**config.mk**
```make
export PLATFORM = ihp-sg13g2
export DESIGN_NAME = raster_cmd_queue_flat
export DESIGN_NICKNAME = d
export VERILOG_FILES = /design/src/rtl/raster_cmd_queue_if.sv /design/src/rtl/raster_cmd_queue.sv /design/src/flat_wrapper.sv
export SDC_FILE = /design/constraint.sdc
export NUM_CORES = 1
export LEC_CHECK = 0
export BUFFER_PORTS_ARGS = -buffer_cell sg13g2_buf_4
export CORE_ASPECT_RATIO = 0.7
export CORE_UTILIZATION = 52
export CTS_CLUSTER_DIAMETER = 120
export DETAILED_ROUTE_END_ITERATION = 8
export MAX_ROUTING_LAYER = Metal4
export PLACE_DENSITY = 0.81
export REMOVE_ABC_BUFFERS = 1
export SETUP_SLACK_MARGIN = 0.05
export SLEW_MARGIN = 20
export SYNTH_ARGS = -nofsm -noshare
export SYNTH_HDL_FRONTEND = slang
export SYNTH_SLANG_ARGS = --single-unit
```
**constraint.sdc**
```tcl
create_clock -name clk -period 1.6 [get_ports clk]
set_clock_uncertainty 0.2 [all_clocks]
set_input_delay 0.4 -clock clk [delete_from_list [all_inputs] [get_ports clk]]
set_output_delay 0.4 -clock clk [all_outputs]
set_load 0.03 [all_outputs]
```
**src/rtl/raster_cmd_queue_if.sv**
```systemverilog
// raster_cmd_queue_if: CPU-side enqueue port, status flags and rasterizer-side issue port.
interface raster_cmd_queue_if #(
    parameter int DEPTH = 4,
    parameter int CMD_W = 3
);
    localparam int LW = $clog2(DEPTH) + 1;
    logic [CMD_W-1:0] in_command;
    logic [7:0]       in_x0, in_y0, in_x1, in_y1;
    logic [2:0]       in_colour;
    logic             push, flush, clr_overflow;
    logic             full, empty, overflow, idle;
    logic [LW-1:0]    level;
    logic [CMD_W-1:0] command;
    logic [7:0]       x0, y0, x1, y1;
    logic [2:0]       colour;
    logic             execute_request;
    logic             busy;

    modport master (
        output in_command, in_x0, in_y0, in_x1, in_y1, in_colour, push, flush, clr_overflow, busy,
        input  full, empty, overflow, idle, level, command, x0, y0, x1, y1, colour, execute_request
    );

    modport slave (
        input  in_command, in_x0, in_y0, in_x1, in_y1, in_colour, push, flush, clr_overflow, busy,
        output full, empty, overflow, idle, level, command, x0, y0, x1, y1, colour, execute_request
    );
endinterface

```
**src/rtl/raster_cmd_queue.sv**
```systemverilog
// raster_cmd_queue: circular command buffer feeding a rasterizer through an IDLE/ISSUE/WAIT handshake.
// Popped entries are held in output registers until the next pop.
module raster_cmd_queue #(
    parameter int DEPTH = 4,
    parameter int CMD_W = 3
) (
    input logic clk,
    input logic n_rst_async,
    raster_cmd_queue_if.slave bus
);
    localparam int AW = $clog2(DEPTH);
    localparam int LW = AW + 1;
    localparam int EW = CMD_W + 35;

    typedef enum logic [1:0] {IDLE, ISSUE, WAIT} state_e;

    state_e        state_q, state_d;
    logic [AW-1:0] wr_q, wr_d, rd_q, rd_d;
    logic [LW-1:0] level_q, level_d;
    logic          overflow_q, overflow_d;
    logic [EW-1:0] out_q, out_d;
    logic [EW-1:0] mem [DEPTH];
    logic          pop, accept, drop, is_full;

    assign is_full = level_q == LW'(DEPTH);

    // flush suppresses the pop so nothing is issued from a queue being discarded
    always_comb begin
        state_d = state_q;
        pop     = 1'b0;
        case (state_q)
            IDLE:    if (level_q != '0 && !bus.busy && !bus.flush) begin
                         pop     = 1'b1;
                         state_d = ISSUE;
                     end
            ISSUE:   state_d = WAIT;
            WAIT:    if (!bus.busy) state_d = IDLE;
            default: state_d = IDLE;
        endcase
    end

    always_comb begin
        accept     = bus.push && !bus.flush && (!is_full || pop);
        drop       = bus.push && !bus.flush && is_full && !pop;
        wr_d       = wr_q + AW'(accept);
        rd_d       = bus.flush ? wr_q : rd_q + AW'(pop);
        level_d    = bus.flush ? '0 : level_q + LW'(accept) - LW'(pop);
        overflow_d = drop || (overflow_q && !bus.clr_overflow);
        out_d      = pop ? mem[rd_q] : out_q;
    end

    always_ff @(posedge clk or negedge n_rst_async) begin
        if (!n_rst_async) begin
            state_q    <= IDLE;
            wr_q       <= '0;
            rd_q       <= '0;
            level_q    <= '0;
            overflow_q <= 1'b0;
            out_q      <= '0;
        end else begin
            state_q    <= state_d;
            wr_q       <= wr_d;
            rd_q       <= rd_d;
            level_q    <= level_d;
            overflow_q <= overflow_d;
            out_q      <= out_d;
        end
    end

    // storage needs no reset: a slot is only read after it has been written
    always_ff @(posedge clk) begin
        if (accept)
            mem[wr_q] <= {bus.in_command, bus.in_x0, bus.in_y0, bus.in_x1, bus.in_y1, bus.in_colour};
    end

    assign bus.full            = is_full;
    assign bus.empty           = level_q == '0;
    assign bus.level           = level_q;
    assign bus.overflow        = overflow_q;
    assign bus.idle            = level_q == '0 && state_q == IDLE;
    assign bus.execute_request = state_q == ISSUE;
    assign {bus.command, bus.x0, bus.y0, bus.x1, bus.y1, bus.colour} = out_q;
endmodule

```
**src/flat_wrapper.sv**
```systemverilog
// flat-port wrapper written by rule: the top's interface ports become plain ports
module raster_cmd_queue_flat 
#(
    parameter int DEPTH = 4,
    parameter int CMD_W = 3
)
  (clk, n_rst_async, bus_in_command, bus_in_x0, bus_in_y0, bus_in_x1, bus_in_y1, bus_in_colour, bus_push, bus_flush, bus_clr_overflow, bus_busy, bus_full, bus_empty, bus_overflow, bus_idle, bus_level, bus_command, bus_x0, bus_y0, bus_x1, bus_y1, bus_colour, bus_execute_request);
  raster_cmd_queue_if #(.DEPTH(DEPTH), .CMD_W(CMD_W)) bus_i ();
  input logic clk;
  input logic n_rst_async;
  input wire logic [$bits(bus_i.in_command)-1:0] bus_in_command;
  input wire logic [$bits(bus_i.in_x0)-1:0] bus_in_x0;
  input wire logic [$bits(bus_i.in_y0)-1:0] bus_in_y0;
  input wire logic [$bits(bus_i.in_x1)-1:0] bus_in_x1;
  input wire logic [$bits(bus_i.in_y1)-1:0] bus_in_y1;
  input wire logic [$bits(bus_i.in_colour)-1:0] bus_in_colour;
  input wire logic [$bits(bus_i.push)-1:0] bus_push;
  input wire logic [$bits(bus_i.flush)-1:0] bus_flush;
  input wire logic [$bits(bus_i.clr_overflow)-1:0] bus_clr_overflow;
  input wire logic [$bits(bus_i.busy)-1:0] bus_busy;
  output wire logic [$bits(bus_i.full)-1:0] bus_full;
  output wire logic [$bits(bus_i.empty)-1:0] bus_empty;
  output wire logic [$bits(bus_i.overflow)-1:0] bus_overflow;
  output wire logic [$bits(bus_i.idle)-1:0] bus_idle;
  output wire logic [$bits(bus_i.level)-1:0] bus_level;
  output wire logic [$bits(bus_i.command)-1:0] bus_command;
  output wire logic [$bits(bus_i.x0)-1:0] bus_x0;
  output wire logic [$bits(bus_i.y0)-1:0] bus_y0;
  output wire logic [$bits(bus_i.x1)-1:0] bus_x1;
  output wire logic [$bits(bus_i.y1)-1:0] bus_y1;
  output wire logic [$bits(bus_i.colour)-1:0] bus_colour;
  output wire logic [$bits(bus_i.execute_request)-1:0] bus_execute_request;
  assign bus_i.in_command = bus_in_command;
  assign bus_i.in_x0 = bus_in_x0;
  assign bus_i.in_y0 = bus_in_y0;
  assign bus_i.in_x1 = bus_in_x1;
  assign bus_i.in_y1 = bus_in_y1;
  assign bus_i.in_colour = bus_in_colour;
  assign bus_i.push = bus_push;
  assign bus_i.flush = bus_flush;
  assign bus_i.clr_overflow = bus_clr_overflow;
  assign bus_i.busy = bus_busy;
  assign bus_full = bus_i.full;
  assign bus_empty = bus_i.empty;
  assign bus_overflow = bus_i.overflow;
  assign bus_idle = bus_i.idle;
  assign bus_level = bus_i.level;
  assign bus_command = bus_i.command;
  assign bus_x0 = bus_i.x0;
  assign bus_y0 = bus_i.y0;
  assign bus_x1 = bus_i.x1;
  assign bus_y1 = bus_i.y1;
  assign bus_colour = bus_i.colour;
  assign bus_execute_request = bus_i.execute_request;
  raster_cmd_queue #(.DEPTH(DEPTH), .CMD_W(CMD_W)) u_core (.clk(clk), .n_rst_async(n_rst_async), .bus(bus_i));
endmodule
```
==> out/metrics.yaml <==
grt_setup_unrepaired: "true"
buffer_ports.inserted: 89
dr_total_vias: 5078
ir_worst_vdd_mv: 13.2
footprint_of_the_multi_input_gates_sq_mm: 0.00546
grt_usage: 0.115
synth_cell_types: 29
design_power_total_mw: 20.3
clock_tree.htree_level_count: 5
worst_r2r_path_depth: 7
critPathArrivalTime_ps: 1010
filler_cell_count: 1183
setup_viol_count_final: 2
dieArea_sq_mm: 0.0441
avgViaCountPerCell: 5.74
max_slew_violation_total_from_the_final_report: 0
warning_count_from_the_yosys_run: 1
initial_detailed_routing_violation_count: 199
maxUsedRoutingLayer: "Metal4"
total_leakage_power_nw: 767
hold_path_depth: 2
hold_viol_final: 0
timing.final.crit_share: 1.01
layout-drive-gt1-share: 0.234
final_antenna_net_count: 0
category_of_the_worst_setup_path_launch_point: "register"
dp.final_hpwl_microns: 20300
wl_per_cell_microns: 31.2
wl_metal3_microns: 12300
sequential_cell_area_sq_mm: 0.00980
holdCritPathClass: "in -> reg"
critical_path.endpoint_type: "output pin"
drt_pre_antenna_iters: 4
worstPathRequired_ps: 1000
metal2Wirelength_microns: 15200
setup_crit_path_kind: "reg -> out"
first_pass_grt_wire_length_microns: 42400
route.detailed.drc: 0
clock_tree.buffer_depth: 3
area.growth.synth_to_final_pct: 31.4
violated_checks: "max-fanout violations, negative setup slack"
worstMarginPinSlew_ps: 269
drv_fanout: 1
placeableCoreArea_sq_mm: 0.0299
vias_in_the_first_global_route: 5729
insertedDiodeCount: 0
routability_congestion_estimate: 0.595
synth.yosys.seq_area_share: 0.619
grt_start_max_net_pins: 17
synth_seq_cells: 200
die_height_microns: 181
netlist_area_sq_mm: 0.0158
cts.clk_slew.worst_paths_ps: 30
dr_wl_metal4_microns: 174
grt.overflow.total: 0
wl_microns: 27600
final_nets: 922
initial_antenna_violation_count: 0
min_period_ps: 1610
post-place-cells: 793
clock_sinks: 200
postSynthCellCount: 516
chipWidth_microns: 244
worst_slew_margin_rel: 0.893
io-pin-count: 90
rows: 38
cts_tree: "built"
maxCapViolCount: 0
outcome: "complete, but fails checks"
clock-root-buffer: "sg13g2_buf_8"
cts_buffers: 49
highest_fanout_seen_on_the_critical_path: 3
clock_latency_ps: 380
timing.fmax_ghz: 0.620
tapcell.inserted: 0
layoutNonFillerInstCount: 884
syn_avg_cell_area_sq_um: 30.7
areal_power_density_over_the_cells_mw_per_mm2: 977
finalWorstSetupSlack_ps: -13.9
initial_core_util: 0.530
[metal layers]
layer | vias up | global-route usage
Metal5 | - | -
Metal2 | 2350 | 0.199
Metal3 | 36 | 0.139
Metal4 | 0 | 0
Metal1 | 2692 | -
[layout make-up]
cell class                 count  area share
clock inverter                 8     0.00209
tie                          152      0.0530
multi-input combinational    275       0.262
sequential                   200       0.471
clock buffer                  49      0.0723
timing repair buffer         196       0.137
inverter                       4     0.00131
[path summary, 6_finish.rpt]
path                       slack, ps           startpoint           endpoint
hold / removal                    30         bus_in_y1[5]   u_core.mem[2][8]
setup / recovery                 -10  u_core.bus.level[2]           bus_idle
max in group asynchronous        820          n_rst_async  u_core.state_q[0]
setup reg to reg                 120    u_core.state_q[0]  u_core.mem[2][17]
hold reg to reg                  120     u_core.mem[3][4]   u_core.mem[3][4]
min in group asynchronous         60          n_rst_async   u_core.out_q[23]
[worst max-delay path, cell delays in order (launching register included)]
cell and delay, ps:
sg13g2_dfrbpq_2 190, sg13g2_buf_8 70, sg13g2_or3_1 170, sg13g2_nor3_2 100, sg13g2_buf_8 110
[cells in the mapped netlist, drive strengths merged]
cell type,instances,area [sq um]
nand2,3,21.8
nor3,4,43.5
or4,2,29.0
o21ai,3,27.2
buf,36,561
a22oi,1,10.8
and3,2,25.4
dfrbpq,200,9800
nor2,5,36.3
or3,2,25.4
tiehi,1,7.26
nand3b,2,25.4
xor2,1,14.5
nor4,6,109
xnor2,5,72.6
nand2b,3,27.2
inv,4,21.8
nor2b,2,18.1
or2,1,9.07
mux2,191,3470
mux4,38,1450
a21oi,3,27.2
nand3,1,9.07
[kinds of logic after synthesis]
group           Yosys count  share of synthesized area
other cells               1                   0.000458
simple gates             33                     0.0240
mux                     229                      0.310
xor+xnor                  6                    0.00550
compound gates            7                    0.00412
buf+inv                  40                     0.0368
flops                   200                      0.619
[registers in the layout, indices dropped and copies added, names as in the netlist]
| signal | cells |
|---|---|
| u_core.mem | 152 |
| u_core.out_q | 38 |
| u_core.bus.level | 3 |
| u_core.rd_q | 2 |
| u_core.state_q | 2 |
| u_core.wr_q | 2 |
| u_core.bus.overflow | 1 |
[per-stage QoR]
stage	setup WS (ps)	utilization	hold slack (ps)	cell area, sq um	TNS [ps]
floorplan	-1110	-	99.1	16400	-178800
global placement	-63.6	0.628	108	18700	-7190
detailed placement	-93.2	0.628	109	18700	-9820
CTS	-58.6	0.683	1.68	20400	-87.4
global route	-98.4	0.697	1.03	20800	-186
finish	-13.9	0.697	28.7	20800	-24.9
[report_power, final]
group	switching [mW]	total (mW)	internal [mW]
logic	1.80	4.83	3.03
clock network	1.51	4.49	2.98
registers	0.915	11.0	10.1
total	4.22	20.3	16.1
[repair_timing]
| action | in CTS | in global routing |
|---|---|---|
| hold endpoints to repair | 0 | 43 |
| gates resized for setup | 11 | 9 |
| hold buffers | 0 | 16 |
| setup endpoints to repair | 3 | 72 |
| pin swaps | 2 | 6 |
| setup buffers | 5 | 13 |
| gates cloned | 0 | 0 |
[cell usage in the layout, fill, tap and decap left out, drive strengths merged]
cell and n:
dfrbpq 200, nand2 3, xor2 1, or4 2, nand2b 3, nand3b 2
or2 1, buf 229, inv 12, a22oi 1, nand3 1, a21oi 3
xnor2 5, mux4 38, nor2b 2, dlygate4sd3 16, nor3 4, nor4 6
and3 2, nor2 5, tiehi 152, o21ai 3, or3 2, mux2 191
(Power assumes the default switching activity.)
